<file path="src/rtl/csr_apb_ctrl_multi.sv">
// rtl/csr_apb_ctrl_multi.sv - APB slave control FSM for the ALU CS register bank and FIFOs
// Optional macro CSR_ERR_CNT_EN adds a clear-on-read saturating error counter at NUM_DATA+3.
module csr_apb_ctrl_multi #(
  parameter int NUM_DATA       = 2,
  parameter int OPERATION_SIZE = 2,
  parameter logic [(1<<OPERATION_SIZE)-1:0] OP_VALID_MASK = 4'b0110,
  parameter int FIFO_OUT_WIDTH = 25,
  parameter int APB_BUS_SIZE   = 32,
  parameter int RD_WAIT        = 1,
`ifdef CSR_ERR_CNT_EN
  parameter int REG_NUMBER     = NUM_DATA + 4,
`else
  parameter int REG_NUMBER     = NUM_DATA + 3,
`endif
  parameter int ADDR_W         = $clog2(REG_NUMBER)
) (
  input  logic                      clk,
  input  logic                      rst,
  input  logic [ADDR_W-1:0]         paddr,
  input  logic                      psel,
  input  logic                      penable,
  input  logic                      pwrite,
  input  logic [OPERATION_SIZE-1:0] ctrl_op,
  input  logic                      start_bit,
  input  logic [FIFO_OUT_WIDTH-1:0] final_result,
  input  logic [FIFO_OUT_WIDTH-1:0] fifo_out_status,
  input  logic                      full_in,
  input  logic                      empty_out,
  output logic [APB_BUS_SIZE-1:0]   prdata,
  output logic                      pready,
  output logic                      pslverr,
  output logic                      en_ctrl,
  output logic [NUM_DATA-1:0]       en_data,
  output logic                      r_en_out,
  output logic                      w_en_in
);

  localparam logic [1:0] S_IDLE    = 2'd0;
  localparam logic [1:0] S_ACCESS  = 2'd1;
  localparam logic [1:0] S_RD_WAIT = 2'd2;

  localparam int CNT_W = (RD_WAIT < 2) ? 1 : $clog2(RD_WAIT + 1);

  localparam logic [ADDR_W-1:0] A_CTRL      = '0;
  localparam logic [ADDR_W-1:0] A_DATA_LAST = ADDR_W'(NUM_DATA);
  localparam logic [ADDR_W-1:0] A_RES       = ADDR_W'(NUM_DATA + 1);
  localparam logic [ADDR_W-1:0] A_STAT      = ADDR_W'(NUM_DATA + 2);
`ifdef CSR_ERR_CNT_EN
  localparam logic [ADDR_W-1:0] A_ERRCNT    = ADDR_W'(NUM_DATA + 3);
`endif
  // One bit wider than paddr so a power-of-two REG_NUMBER still compares correctly
  localparam logic [ADDR_W:0]   REG_LIMIT   = (ADDR_W + 1)'(REG_NUMBER);

  logic [1:0]        state_q, state_d;
  logic [ADDR_W-1:0] addr_q, addr_d;
  logic              pwrite_q, pwrite_d;
  logic              err_q, err_d;
  logic [CNT_W-1:0]  cnt_q, cnt_d;
  logic              ctrl_wr_q;

  logic is_ctrl, is_data, is_res, is_wr_reg, is_rd_reg, in_range, setup_err;

  assign is_ctrl   = (paddr == A_CTRL);
  assign is_data   = (paddr != A_CTRL) && (paddr <= A_DATA_LAST);
  assign is_res    = (paddr == A_RES);
  assign is_wr_reg = is_ctrl | is_data;
  assign in_range  = ({1'b0, paddr} < REG_LIMIT);

`ifdef CSR_ERR_CNT_EN
  logic [7:0] errcnt_q, errcnt_d;
  logic       errcnt_clr;

  assign is_rd_reg = is_res | (paddr == A_STAT) | (paddr == A_ERRCNT);
`else
  assign is_rd_reg = is_res | (paddr == A_STAT);
`endif

  assign setup_err = !in_range
                   | (is_wr_reg & !pwrite)
                   | (is_rd_reg & pwrite)
                   | (is_wr_reg & pwrite & full_in)
                   | (is_res & !pwrite & empty_out)
                   | (is_ctrl & pwrite & !OP_VALID_MASK[ctrl_op]);

  always_comb begin
    state_d  = state_q;
    addr_d   = addr_q;
    pwrite_d = pwrite_q;
    err_d    = err_q;
    cnt_d    = cnt_q;
    pready   = 1'b0;
    pslverr  = 1'b0;
    prdata   = '0;
    en_ctrl  = 1'b0;
    en_data  = '0;
    r_en_out = 1'b0;
    case (state_q)
      S_IDLE: begin
        if (psel && !penable) begin
          state_d  = S_ACCESS;
          addr_d   = paddr;
          pwrite_d = pwrite;
          err_d    = setup_err;
        end
      end
      S_ACCESS: begin
        state_d = S_IDLE;
        if (psel) begin
          if (err_q) begin
            pready  = 1'b1;
            pslverr = 1'b1;
          end else if (pwrite_q) begin
            pready = 1'b1;
            if (addr_q == A_CTRL) begin
              en_ctrl = 1'b1;
            end else begin
              for (int i = 0; i < NUM_DATA; i++) begin
                en_data[i] = (addr_q == ADDR_W'(i + 1));
              end
            end
          end else if (addr_q == A_RES) begin
            // Pop now so the FIFO head is valid by the time pready rises
            r_en_out = 1'b1;
            cnt_d    = CNT_W'(RD_WAIT);
            state_d  = S_RD_WAIT;
          end else begin
            pready = 1'b1;
`ifdef CSR_ERR_CNT_EN
            if (addr_q == A_ERRCNT) begin
              prdata = APB_BUS_SIZE'(errcnt_q);
            end else begin
              prdata = APB_BUS_SIZE'(fifo_out_status);
            end
`else
            prdata = APB_BUS_SIZE'(fifo_out_status);
`endif
          end
        end
      end
      S_RD_WAIT: begin
        if (!psel) begin
          state_d = S_IDLE;
          cnt_d   = '0;
        end else begin
          cnt_d = cnt_q - CNT_W'(1);
          if (cnt_q == CNT_W'(1)) begin
            pready  = 1'b1;
            prdata  = APB_BUS_SIZE'(final_result);
            state_d = S_IDLE;
          end
        end
      end
      default: state_d = S_IDLE;
    endcase
  end

  // CTRL register has taken the new start bit one cycle after its strobe
  assign w_en_in = ctrl_wr_q & start_bit;

`ifdef CSR_ERR_CNT_EN
  assign errcnt_clr = (state_q == S_ACCESS) && psel && !err_q && !pwrite_q && (addr_q == A_ERRCNT);

  always_comb begin
    errcnt_d = errcnt_q;
    if (errcnt_clr) begin
      errcnt_d = pslverr ? 8'd1 : 8'd0;
    end else if (pslverr && (errcnt_q != 8'hFF)) begin
      errcnt_d = errcnt_q + 8'd1;
    end
  end

  always_ff @(posedge clk or posedge rst) begin
    if (rst) begin
      errcnt_q <= '0;
    end else begin
      errcnt_q <= errcnt_d;
    end
  end
`endif

  always_ff @(posedge clk or posedge rst) begin
    if (rst) begin
      state_q   <= S_IDLE;
      addr_q    <= '0;
      pwrite_q  <= 1'b0;
      err_q     <= 1'b0;
      cnt_q     <= '0;
      ctrl_wr_q <= 1'b0;
    end else begin
      state_q   <= state_d;
      addr_q    <= addr_d;
      pwrite_q  <= pwrite_d;
      err_q     <= err_d;
      cnt_q     <= cnt_d;
      ctrl_wr_q <= en_ctrl;
    end
  end

endmodule

</file>
<file path="config.mk">
export PLATFORM = asap7
export DESIGN_NAME = csr_apb_ctrl_multi
export DESIGN_NICKNAME = d
export VERILOG_FILES = /design/src/rtl/csr_apb_ctrl_multi.sv
export SDC_FILE = /design/constraint.sdc
export NUM_CORES = 1
export LEC_CHECK = 0
export BUFFER_PORTS_ARGS = -buffer_cell BUFx2_ASAP7_75t_R
export CORE_MARGIN = 1.5
export CORE_UTILIZATION = 44
export CORNER = TC
export CTS_CLUSTER_DIAMETER = 25
export DETAILED_ROUTE_END_ITERATION = 12
export PLACE_DENSITY_LB_ADDON = 0.2
export SYNTH_ARGS = -nofsm -noshare
export SYNTH_HDL_FRONTEND = slang
export SYNTH_SLANG_ARGS = --single-unit
</file>
<file path="constraint.sdc">
# times in ps, capacitances in fF
create_clock -name clk -period 600 [get_ports clk]
set_input_delay 0 -clock clk [delete_from_list [all_inputs] [get_ports clk]]
set_output_delay 0 -clock clk [all_outputs]
set_load 0.5 [all_outputs]
</file>
<file path="asap7_excerpts/config.mk">
# From asap7/config.mk (excerpt)
# The design's config.mk overrides what is set with ?=.
export DONT_USE_CELLS          = *x1p*_ASAP7* *xp*_ASAP7*
export DONT_USE_CELLS          += SDF* ICG*
export PLACE_DENSITY ?= 0.60
export MIN_ROUTING_LAYER       ?= M2
export MIN_CLK_ROUTING_LAYER   ?= M4
export MAX_ROUTING_LAYER       ?= M7
</file>
<file path="asap7_excerpts/tech.lef">
# From asap7/lef/asap7_tech_1x_201209.lef (excerpt)
LAYER M1
  TYPE ROUTING ;
  DIRECTION VERTICAL ;
  PITCH 0.036 ;
  WIDTH 0.018 ;
END M1
LAYER M2
  TYPE ROUTING ;
  DIRECTION HORIZONTAL ;
  WIDTH 0.018 ;
  PITCH 0.045 0.036 ;
END M2
LAYER M3
  TYPE ROUTING ;
  DIRECTION VERTICAL ;
  PITCH 0.036 ;
  WIDTH 0.018 ;
END M3
LAYER M4
  TYPE ROUTING ;
  DIRECTION HORIZONTAL ;
  PITCH 0.048 ;
  WIDTH 0.024 ;
END M4
LAYER M5
  TYPE ROUTING ;
  DIRECTION VERTICAL ;
  PITCH 0.048 ;
  WIDTH 0.024 ;
END M5
LAYER M6
  TYPE ROUTING ;
  DIRECTION HORIZONTAL ;
  PITCH 0.064 ;
  WIDTH 0.032 ;
END M6
LAYER M7
  TYPE ROUTING ;
  DIRECTION VERTICAL ;
  PITCH 0.064 ;
  WIDTH 0.032 ;
  TYPE ROUTING ;
  DIRECTION VERTICAL ;
END M7
# From asap7/lef/asap7sc7p5t_28_R_1x_220121a.lef (excerpt)
SITE asap7sc7p5t
  CLASS CORE ;
  SIZE 0.054 BY 0.270 ;
END asap7sc7p5t
</file>
<file path="asap7_excerpts/setRC.tcl">
# From asap7/setRC.tcl (excerpt)
# kohm/um and fF/um, for estimates until the routed wires are extracted.
set_layer_rc -layer M2 -resistance 4.62311E-02 -capacitance 1.84542E-01
set_layer_rc -layer M3 -resistance 3.63251E-02 -capacitance 1.53955E-01
set_layer_rc -layer M4 -resistance 2.03083E-02 -capacitance 1.89434E-01
set_layer_rc -layer M5 -resistance 1.93005E-02 -capacitance 1.71593E-01
set_layer_rc -layer M6 -resistance 1.18619E-02 -capacitance 1.76146E-01
set_layer_rc -layer M7 -resistance 1.25311E-02 -capacitance 1.47030E-01
set_wire_rc -signal -resistance 3.23151E-02 -capacitance 1.73323E-01
set_wire_rc -clock -resistance 5.13971E-02 -capacitance 1.44549E-01
</file>
<file path="asap7_excerpts/cells.lib">
/* Excerpt of the cell library that the flow read, with its values unchanged. It holds, for a
   selection of cell families, the type with the most instances after synthesis of the first run.
   Some cells of the worst setup path after layout of the first run are included. Some of that
   path's arcs have their delay table, in full. All files have the units and conditions of the
   first. Other cells, attributes and tables are omitted. */
/* asap7/lib/NLDM/asap7sc7p5t_AO_RVT_TT_nldm_211120.lib.gz */
library (asap7sc7p5t_AO_RVT_TT_nldm_211120) {
  delay_model : table_lookup;
  capacitive_load_unit (1,ff);
  leakage_power_unit : "1pW";
  time_unit : "1ps";
  voltage_unit : "1V";
  nom_temperature : 25;
  nom_voltage : 0.7;
  operating_conditions (PVT_0P7V_25C) {
    process : 1;
    temperature : 25;
    voltage : 0.7;
  }
  cell (AO32x1_ASAP7_75t_R) {
    area : 0.11664;
    leakage_power () {
      value : 118.948;
    }
    pin (Y) {
      direction : output;
      function : "(A1 * A2 * A3) + (B1 * B2)";
    }
    pin (A1) {
      direction : input;
      capacitance : 0.502399;
    }
    pin (A2) {
      direction : input;
      capacitance : 0.416872;
    }
    pin (A3) {
      direction : input;
      capacitance : 0.465327;
    }
    pin (B1) {
      direction : input;
      capacitance : 0.443051;
    }
    pin (B2) {
      direction : input;
      capacitance : 0.401133;
    }
  }
}
/* asap7/lib/NLDM/asap7sc7p5t_INVBUF_RVT_TT_nldm_220122.lib.gz */
library (asap7sc7p5t_INVBUF_RVT_TT_nldm_211120) {
  lu_table_template (delay_template_7x7_x1) {
    variable_1 : input_net_transition;
    variable_2 : total_output_net_capacitance;
  }
  cell (BUFx2_ASAP7_75t_R) {
    area : 0.0729;
    leakage_power () {
      value : 136.426;
    }
    pin (Y) {
      direction : output;
      function : "A";
      timing () {
        related_pin : "A";
        timing_sense : positive_unate;
        timing_type : combinational;
        cell_fall (delay_template_7x7_x1) {
          index_1 ("5, 10, 20, 40, 80, 160, 320");
          index_2 ("1.44, 2.88, 5.76, 11.52, 23.04, 46.08, 92.16");
          values ( \
            "18.469, 21.5177, 26.7805, 36.4587, 55.2937, 92.8053, 167.651", \
            "20.1543, 23.2247, 28.4881, 38.1668, 57.0363, 94.5265, 169.396", \
            "23.8343, 26.8191, 32.0155, 41.7962, 60.6564, 98.2173, 173.081", \
            "30.2713, 33.4216, 38.7057, 48.4234, 67.1997, 104.667, 179.54", \
            "39.1506, 42.5447, 48.1008, 57.9234, 76.8625, 114.324, 189.127", \
            "51.4428, 55.2048, 61.1634, 71.2342, 90.1515, 127.804, 202.553", \
            "67.8243, 72.1925, 78.8022, 89.4095, 108.375, 145.638, 220.33" \
          );
        }
      }
    }
    pin (A) {
      direction : input;
      capacitance : 0.534279;
    }
  }
  cell (INVx1_ASAP7_75t_R) {
    area : 0.04374;
    leakage_power () {
      value : 51.1588;
    }
    pin (Y) {
      direction : output;
      function : "!A";
    }
    pin (A) {
      direction : input;
      capacitance : 0.619928;
    }
  }
}
/* asap7/lib/NLDM/asap7sc7p5t_SEQ_RVT_TT_nldm_220123.lib */
library (asap7sc7p5t_SEQ_RVT_TT_nldm_220123) {
  lu_table_template (delay_template_7x7) {
    variable_1 : input_net_transition;
    variable_2 : total_output_net_capacitance;
  }
  cell (DFFASRHQNx1_ASAP7_75t_R) {
    area : 0.37908;
    leakage_power () {
      value : 288.555;
    }
    pin (QN) {
      direction : output;
      function : "IQN";
      timing () {
        related_pin : "CLK";
        timing_sense : non_unate;
        timing_type : rising_edge;
        cell_rise (delay_template_7x7) {
          index_1 ("5, 10, 20, 40, 80, 160, 320");
          index_2 ("0.72, 1.44, 2.88, 5.76, 11.52, 23.04, 46.08");
          values ( \
            "51.286, 56.4726, 65.0016, 79.1087, 103.387, 149.391, 240.437", \
            "53.0107, 58.1956, 66.7304, 80.8384, 105.117, 151.12, 242.151", \
            "56.3661, 61.5683, 70.0939, 84.197, 108.496, 154.343, 245.679", \
            "61.9452, 67.1315, 75.668, 89.7751, 114.05, 160.054, 251.087", \
            "69.8395, 75.034, 83.5705, 97.6775, 121.97, 167.944, 259.157", \
            "80.5917, 85.7686, 94.3048, 108.414, 132.658, 178.637, 269.669", \
            "94.6007, 99.7828, 108.309, 122.414, 146.703, 192.672, 283.54" \
          );
        }
      }
    }
    pin (CLK) {
      direction : input;
      capacitance : 0.462899;
    }
    pin (D) {
      direction : input;
      capacitance : 0.561679;
    }
    pin (RESETN) {
      direction : input;
      capacitance : 0.73979;
    }
    pin (SETN) {
      direction : input;
      capacitance : 1.07945;
    }
    ff (IQN,IQNN) {
      clear : "!SETN";
      clocked_on : "CLK";
      next_state : "!D";
      preset : "!RESETN";
    }
  }
}
/* asap7/lib/NLDM/asap7sc7p5t_SIMPLE_RVT_TT_nldm_211120.lib.gz */
library (asap7sc7p5t_SIMPLE_RVT_TT_nldm_211120) {
  cell (AND2x4_ASAP7_75t_R) {
    area : 0.1458;
    leakage_power () {
      value : 299.573;
    }
    pin (Y) {
      direction : output;
      function : "(A * B)";
    }
    pin (A) {
      direction : input;
      capacitance : 1.02282;
    }
    pin (B) {
      direction : input;
      capacitance : 0.986417;
    }
  }
}
</file>
Use of the excerpt's cells after synthesis of the first run
Instances and area
  AO32x1: number 26, area 3.033 µm²
  AND2x4: number 20, area 2.916 µm²
  INVx1: number 12, area 0.525 µm²
  DFFASRHQNx1: number 9, area 3.412 µm²
  BUFx2: number 7, area 0.510 µm²
  types not in the excerpt (24): number 58, area 5.570 µm²
  total: number 132, area 15.965 µm²

Worst setup path after layout of the first run, arc by arc
Loads are pin plus wire capacitance. Wire resistance can move a delay away from a plain table lookup.
Launch
  kind: reg2out
  launch clock arrival: 38.5 ps
Arc by arc
  DFFASRHQNx1: timing arc CLK->QN, edges rise->rise, input wire delay 0.0 ps, input slew 16.7 ps, fanout 7, load 5.62 fF, arc delay 82.1 ps, arrival at the output 120.6 ps
  INVx2: timing arc A->Y, edges rise->fall, input wire delay 0.6 ps, input slew 63.7 ps, fanout 2, load 1.49 fF, arc delay 15.0 ps, arrival at the output 136.2 ps
  AND2x2: timing arc A->Y, edges fall->fall, input wire delay 0.1 ps, input slew 17.4 ps, fanout 3, load 1.82 fF, arc delay 25.3 ps, arrival at the output 161.6 ps
  OA21x2: timing arc A2->Y, edges fall->fall, input wire delay 0.1 ps, input slew 12.5 ps, fanout 26, load 25.47 fF, arc delay 65.0 ps, arrival at the output 226.7 ps
  OA211x2: timing arc C->Y, edges fall->fall, input wire delay 1.5 ps, input slew 99.8 ps, fanout 1, load 0.57 fF, arc delay 67.1 ps, arrival at the output 295.3 ps
  BUFx2: timing arc A->Y, edges fall->fall, input wire delay 0.0 ps, input slew 14.7 ps, fanout 1, load 0.80 fF, arc delay 20.5 ps, arrival at the output 315.8 ps
At the end point
  arrival time: 315.9 ps
  required time: 600.0 ps
  setup slack: 284.1 ps

==> results.rst, run 1 <==
.. list-table::
   :header-rows: 1

   * - Metric
     - Value
   * - Run status
     - finished clean
   * - Power per Cell Area
     - 2280 nW/um^2
   * - Largest area contributor in the synthesized netlist
     - DFFASRHQNx1_ASAP7_75t_R
   * - Critical path class
     - reg2out
   * - Power share of the sequential group
     - 36.1%
   * - Library cell contributing the largest single delay on the critical path
     - DFFASRHQNx1_ASAP7_75t_R
   * - Source of the worst hold timing path
     - paddr[2]
   * - TritonCTS Sinks
     - 9
   * - Post-synthesis area per instance
     - around 0.12 sq um
   * - Internal Dissipation
     - roughly 0.036 mW
   * - Detail Route M4 WL
     - 63 um
   * - Placed Instance Area
     - 23.2 sq um
   * - Count of distinct cell types in the synthesized netlist
     - 29
   * - Total CTS buffers
     - 3
   * - Relative slew slack
     - 59.9%
   * - Aggregate negative setup slack
     - 0 ps
   * - Cells on Worst Hold Path
     - 3
   * - Worst hold-check path type
     - in2reg
   * - Floorplan die width
     - 9.02 um
   * - Post-CTS Repair Setup Buffers
     - 0
   * - Final hold viol count
     - 0
   * - Final critical delay including setup and external delays
     - 316 ps
   * - Starting density of the core
     - approximately 47%
   * - Clk network pwr share
     - 23.3%
   * - Clk Tree Root Cell
     - BUFx2_ASAP7_75t_R
   * - Kind of start point of the critical path
     - flip-flop
   * - Top cells by area in the synthesized netlist
     - DFFASRHQNx1_ASAP7_75t_R (21%), AO32x1_ASAP7_75t_R (19%), AND2x4_ASAP7_75t_R (18%)
   * - Nets
     - 300
   * - Total GRT Usage
     - under 10%
   * - Standard-cell row count
     - 21
   * - Clock tree from TritonCTS
     - built
   * - Total wirelength of the detailed-routed design
     - 515 um
   * - Total gr overflow
     - 0
   * - Number of pins exceeding their max-slew limit in the final report
     - 0
   * - M2 Wirelength
     - 194 um
   * - Relative area change from synthesis to final layout
     - 50.7%
   * - Routed len/inst
     - around 1.9 um
   * - Critical Path End Type
     - output pin
   * - Post-DP HPWL
     - 435 um
   * - Share of post-route cells with drive strength above 1
     - 63.6%
   * - R2R cell count
     - 4
   * - Proportion of synthesized chip area in sequential cells
     - a little over a fifth
   * - Commonest cells after routing, fill and taps aside
     - BUFx2_ASAP7_75t_R (106), AO32x1_ASAP7_75t_R (26), AND2x4_ASAP7_75t_R (20), INVx1_ASAP7_75t_R (12)
   * - Reg-to-reg critical path startpoint
     - state_q[1]$_DFFE_PP0P_
   * - Combinational cell fraction of total power
     - 40.6%
   * - Die footprint
     - 81.4 sq um
   * - Leading register cell type out of synthesis
     - DFFASRHQNx1_ASAP7_75t_R
   * - Slew at the pin closest to its max-slew limit
     - 128 ps
   * - Number of global-route vias before repair
     - 1533
   * - Residual DRC
     - 0
   * - Worst reg2reg path endpoint
     - addr_q[2]$_DFFE_PP0P_
   * - Router iterations before antenna repair
     - 3
   * - Critical Path, Cell by Cell
     - INVx2 -> AND2x2 -> OA21x2 -> OA211x2 -> BUFx2
   * - Cell area after technology mapping
     - 16.0 sq um
   * - Data arrival time of the critical path
     - ~320 ps
   * - Largest net degree at the start of global routing
     - 27
   * - Req. time, crit path
     - 600 ps
   * - Via density per instance
     - 6.07
   * - Top-level port count
     - 102
   * - Number of buffers on the longest clock path
     - 2
   * - Max Clock Freq
     - roughly 3.2 GHz
   * - Post-synthesis register bit count
     - 9
   * - Leakage power total
     - around 24 nW
   * - Finished layout cell area
     - 24.1 sq um
   * - Placer congestion estimate
     - 0.536
   * - Total Power
     - 0.0548 mW
   * - Worst Hold Slack
     - roughly 4.6 ps
   * - Share of total power consumed by net switching
     - 34.6%
   * - Level count of the clock H-tree
     - 1
   * - Switching power of the nets
     - approximately 0.019 mW
   * - M3 WL
     - between 200 and 250 um
   * - Longest individual stage delay on the worst path
     - 82 ps
   * - Post-route clock skew
     - 2.66 ps
   * - Sink of the worst hold path
     - addr_q[2]$_DFFE_PP0P_
   * - Maximum fanout encountered on the critical timing path
     - 26
   * - Antenna fix cells
     - 0
   * - Top-area cell type share of the netlist area
     - between 20% and 30%
   * - # Max-Cap Violations
     - 0
   * - RSZ-0062 raised after global routing
     - no
   * - Wire length of the first global-routing pass
     - between 700 and 800 um
   * - Buffer and inverter count on the worst path
     - 2
   * - Clock transition at the registers of the reported paths
     - 18 ps
   * - Post-synth ARST share
     - 100%
   * - VDD IR-drop max
     - 0.000696 V
   * - Clock insertion delay at the later pin of the skew report
     - 39 ps
   * - Die height
     - about 9.0 um
   * - Placeable core region
     - roughly 34 sq um
   * - Setup violators final
     - 0
   * - Family of cells with the greatest summed delay on the critical path
     - compound AO/OA/AOI/OAI gates
   * - Post-route fraction of the period consumed by the critical path
     - a little over half
   * - Iteration-0 DRC count of the detailed router
     - 22
   * - Number of synthesis warnings
     - 1
   * - Port buffer count
     - 94
   * - Antenna-violating nets left
     - 0
   * - Setup slack of the most critical reg-to-reg path
     - a little under 400 ps
   * - Number of vias in the routed layout
     - around 1700
   * - Count of mapped cells out of synthesis
     - 132
   * - Leading cell type in the layout, fill and taps excluded
     - BUFx2_ASAP7_75t_R
cells in the mapped netlist (4+ instances only):
| cell | count |
|---|---|
| AND2x2_ASAP7_75t_R | 9 |
| AND2x4_ASAP7_75t_R | 20 |
| AND3x1_ASAP7_75t_R | 6 |
| AO32x1_ASAP7_75t_R | 26 |
| BUFx2_ASAP7_75t_R | 7 |
| BUFx3_ASAP7_75t_R | 5 |
| DFFASRHQNx1_ASAP7_75t_R | 9 |
| INVx1_ASAP7_75t_R | 12 |
| NAND2x1_ASAP7_75t_R | 6 |
| OA21x2_ASAP7_75t_R | 6 |
| OR3x1_ASAP7_75t_R | 4 |
power groups by stage:
| stage | logic [mW] | clock network, mW | registers [mW] |
|---|---|---|---|
| after floorplan | 0.0147 | 0 | 0.0197 |
| final | 0.0222 | 0.0128 | 0.0198 |
| after CTS | 0.0221 | 0.0131 | 0.0197 |
| after global placement | 0.0208 | 0 | 0.0200 |
| after detailed placement | 0.0212 | 0 | 0.0201 |
| after global routing | 0.0232 | 0.0138 | 0.0199 |
kinds of logic (layout without fill, tap and decap cells):
| group | after synthesis | count (layout) | share of synthesized area, % |
|---|---|---|---|
| flops | 9 | 9 | 21.4 |
| xor+xnor | 1 | 1 | 1.00 |
| compound gates | 34 | 34 | 24.1 |
| other cells | 2 | 16 | 0.548 |
| simple gates | 56 | 56 | 39.5 |
| buf+inv | 30 | 120 | 13.4 |
registers in the layout (all words and copies together) (netlist names):
name and flops:
err_q 1, addr_q 3, cnt_q 1, state_q 2
ctrl_wr_q 1, pwrite_q 1
worst max-delay path by stage:
stage | slack (ps) | from | cells past startpoint | to
after floorplan | 389 | state_q[1]$_DFFE_PP0P_ | 5 | addr_q[1]$_DFFE_PP0P_
after global placement | 334 | state_q[1]$_DFFE_PP0P_ | 5 | pready
after detailed placement | 327 | state_q[1]$_DFFE_PP0P_ | 5 | pready
after CTS | 282 | state_q[1]$_DFFE_PP0P_ | 5 | pready
after global routing | 272 | state_q[1]$_DFFE_PP0P_ | 5 | pready
final | 284 | state_q[1]$_DFFE_PP0P_ | 5 | pready
layout make-up:
cell class	instances	area (sq um)
clock buffers	4	0.292
tie cells	16	0.700
fillers	191	9.93
repair buffers	102	7.44
flip-flops and latches	9	3.41
well taps	42	1.22
inverters	14	0.671
multi-input cells	91	10.3
metrics by stage:
step	setup WS (ps)	cells	utilization (%)
floorplan	389	146	-
CTS	282	277	70.6
finish	284	278	70.8
detailed placement	327	266	68.2
global placement	334	266	68.2
global route	272	278	70.8
metal layers:
metal / vias to the layer above / global-route usage (%) / share of wire (%)
M3: 154 / 12.6 / 41
M7: - / 0 / 0
M2: 817 / 15.5 / 38
M5: 0 / 4.56 / 9.1
M1: 666 / - / -
M6: 0 / 0 / 0
M4: 50 / 3.26 / 12
worst register-to-register path: stages (launching register included):
cell,delay [ps]
DFFASRHQNx1_ASAP7_75t_R,82
NAND2x1_ASAP7_75t_R,19
OR3x2_ASAP7_75t_R,55
NAND2x1_ASAP7_75t_R,19
OA21x2_ASAP7_75t_R,24
what timing repair did:
| action | in CTS | in global routing |
|---|---|---|
| hold buffers | 7 | 1 |
| gates resized for setup | 0 | 0 |
| endpoints found under the hold margin | 14 | 1 |
No activity file was read; power rests on OpenSTA's default activity.
==> inputs of run 2 (changes only) <==
--- a/config.mk
+++ b/config.mk
@@ -7,7 +7,7 @@
 export LEC_CHECK = 0
 export BUFFER_PORTS_ARGS = -buffer_cell BUFx2_ASAP7_75t_R
 export CORE_MARGIN = 1.5
-export CORE_UTILIZATION = 44
+export CORE_UTILIZATION = 41
 export CORNER = TC
 export CTS_CLUSTER_DIAMETER = 25
 export DETAILED_ROUTE_END_ITERATION = 12
==> constraint.sdc (replaced) <==
# times in ps, capacitances in fF
create_clock -name clk -period 300 [get_ports clk]
set_input_delay 0 -clock clk [delete_from_list [all_inputs] [get_ports clk]]
set_output_delay 0 -clock clk [all_outputs]
set_load 0.5 [all_outputs]
==> run 2 against run 1 <==
Net effect:
- clock-buffer cell count did not move
- sequential share of layout area is 0.085 points lower
- non-clock buffer count unchanged
- via count is 1.1% higher
- sequential power grew 99%
- global-route usage is 0.14 points lower
- routed wire length rose by 0.78%
- hold slack worse by 1.2 ps
- setup slack got worse by 270 ps
- die area rose by 4.9%
- final cell count is 0.72% higher
- largest power group unchanged
- highest routed layer unchanged
==> results.rst, run 2 (synthesis gave the netlist of run 1 again) <==
.. list-table::
   :header-rows: 1

   * - Metric
     - Value
   * - Run status
     - finished clean
   * - Fillers
     - 213
   * - Standard-cell row count
     - 22
   * - Storage cell area
     - 3.41 sq um
   * - Share of post-route cells with drive strength above 1
     - a little under two thirds
   * - Final critical delay including setup and external delays
     - 285 ps
   * - Kind of start point of the critical path
     - flip-flop
   * - Maximum fanout encountered on the critical timing path
     - 25
   * - Slew at the pin closest to its max-slew limit
     - 86.7 ps
   * - Setup violators final
     - 0
   * - Placed Instances
     - 269
   * - Starting density of the core
     - 43.3%
   * - Relative area change from synthesis to final layout
     - 51.6%
   * - Die height
     - ~9.2 um
   * - TritonCTS Sinks
     - 9
   * - Post-DP HPWL
     - 431 um
   * - Clock insertion delay at the later pin of the skew report
     - a little under 40 ps
   * - Leading cell type in the layout, fill and taps excluded
     - BUFx2_ASAP7_75t_R
   * - Total area of multi-input combinational cells
     - 10.3 sq um
   * - Clock tree from TritonCTS
     - built
   * - Nets
     - 300
   * - Antenna-violating nets left
     - 0
   * - Relative slew slack
     - 72.9%
   * - Post-route clock skew
     - 2.25 ps
   * - Placeable core region
     - 36.9 sq um
   * - Number of vias in the routed layout
     - 1706
   * - Port buffer count
     - between 90 and 100
   * - M2 Wirelength
     - 213 um
   * - Commonest cells after routing, fill and taps aside
     - BUFx2_ASAP7_75t_R (105), AO32x1_ASAP7_75t_R (26), AND2x4_ASAP7_75t_R (20), INVx1_ASAP7_75t_R (12)
   * - Fin cells
     - 280
   * - Number of flip-flops in the largest register
     - 3
   * - Leakage power total
     - roughly 24 nW
   * - Wire length of the first global-routing pass
     - 783 um
   * - Iteration-0 DRC count of the detailed router
     - 48
   * - Data arrival time of the critical path
     - 285 ps
   * - Post-route fraction of the period consumed by the critical path
     - 95.1%
   * - Number of pins exceeding their max-slew limit in the final report
     - 0
   * - Reg-to-reg critical path startpoint
     - state_q[1]$_DFFE_PP0P_
   * - Die footprint
     - 85.4 sq um
   * - Worst hold-check path type
     - in2reg
   * - Largest net degree at the start of global routing
     - 26
   * - Final hold viol count
     - 0
   * - Antenna fix cells
     - 0
   * - M3 WL
     - 196 um
   * - Total GRT Usage
     - 7.12%
   * - Largest regs
     - addr_q x3, state_q x2
   * - Setup slack of the most critical reg-to-reg path
     - 86 ps
   * - Residual DRC
     - 0
   * - Number of global-route vias before repair
     - 1554
   * - Routed len/inst
     - between 1.5 and 2 um
   * - Clk Tree Root Cell
     - BUFx2_ASAP7_75t_R
   * - RSZ-0062 raised after global routing
     - no
   * - Number of buffers on the longest clock path
     - 2
   * - Worst Hold Slack
     - about 3.4 ps
   * - Level count of the clock H-tree
     - 1
   * - Total wirelength of the detailed-routed design
     - 519 um
   * - Worst setup margin
     - about 15 ps
   * - Power per Cell Area
     - 4530 nW/um^2
   * - Router iterations before antenna repair
     - 3
   * - Aggregate negative setup slack
     - 0 ps
   * - # Max-Cap Violations
     - 0
   * - Source of the worst hold timing path
     - pwrite
   * - Total gr overflow
     - 0
   * - Critical path class
     - reg2out
   * - Critical Path End Type
     - output pin
   * - Total CTS buffers
     - 3
   * - Uppermost layer routed
     - M5
   * - Post-Place Worst Slack
     - 56.7 ps
   * - Detail Route M4 WL
     - 68 um
   * - Largest register by flop count
     - addr_q
   * - VDD IR-drop max
     - around 0.0017 V
   * - Via density per instance
     - 6.09
   * - Placer congestion estimate
     - just over 0.5
   * - Top-level port count
     - 102
   * - Max Clock Freq
     - 3.51 GHz
   * - Fin util
     - 65.6%
   * - Clock transition at the registers of the reported paths
     - 18 ps
   * - Floorplan die width
     - 9.24 um
   * - Launching instance or port of the critical path
     - state_q[0]$_DFFE_PP0P_
   * - Req. time, crit path
     - 300 ps
==> run 2: changes by cell type in the layout (fill, tap and decap cells not counted) <==
cell / previous run / this run
BUFx6f_ASAP7_75t_R: 0 / 1
OR3x1_ASAP7_75t_R: 4 / 3
BUFx2_ASAP7_75t_R: 106 / 105
OR3x2_ASAP7_75t_R: 1 / 2
==> run 2: critical path, cell delays in order (launching register included) <==
cell and delay [ps]:
DFFASRHQNx1_ASAP7_75t_R 78, INVx4_ASAP7_75t_R 18, AND4x2_ASAP7_75t_R 70, AO32x1_ASAP7_75t_R 37
AND2x4_ASAP7_75t_R 21, BUFx2_ASAP7_75t_R 17
==> run 2: path summary, 6_finish.rpt <==
| kind | endpoint | cells after the start |
|---|---|---|
| setup reg to reg | addr_q[0]$_DFFE_PP0P_ | 4 |
| hold / removal | pwrite_q$_DFFE_PP0P_ | 3 |
| setup / recovery | prdata[21] | 5 |
| hold reg to reg | pwrite_q$_DFFE_PP0P_ | 2 |
| max in group asynchronous | ctrl_wr_q$_DFF_PP0_ | 4 |
| min in group asynchronous | addr_q[0]$_DFFE_PP0P_ | 4 |
==> run 2: stage by stage <==
stage | instance area (sq um) | power [mW]
2_1_floorplan | 16.6 | 0.0688
3_3_place_gp | 23.4 | 0.0827
3_5_place_dp | 23.4 | 0.0830
4_1_cts | 24.2 | 0.110
5_1_grt | 24.2 | 0.114
6_report | 24.2 | 0.110
==> run 2: report_power, final <==
group | leakage [nW] | internal, mW | switching (mW) | total [mW]
Combinational | 22.3 | 0.0245 | 0.0202 | 0.0447
Sequential | 1.53 | 0.0340 | 0.00544 | 0.0394
Clock | 0.273 | 0.0135 | 0.0121 | 0.0256
==> run 2: timing repair <==
item	4_1_cts	5_1_grt
setup buffers	0	0
hold buffers	7	0
endpoints found under the hold margin	14	0
resized for setup	0	1
setup endpoints to repair	0	24
==> run 2: per-layer routing <==
metal,global-route usage [%],vias to the layer above
M6,0,0
M4,3.24,44
M1,-,666
M3,10.9,145
M2,17.2,851
M5,4.03,0
M7,0,-
==> run 2: layout make-up <==
class	count	area share, %
Multi-Input combinational cell	91	42.7
Timing Repair Buffer	102	31.0
Sequential cell	9	14.1
Tap cell	44	5.30
Tie cell	16	2.89
Inverter	14	2.77
Clock buffer	4	1.20
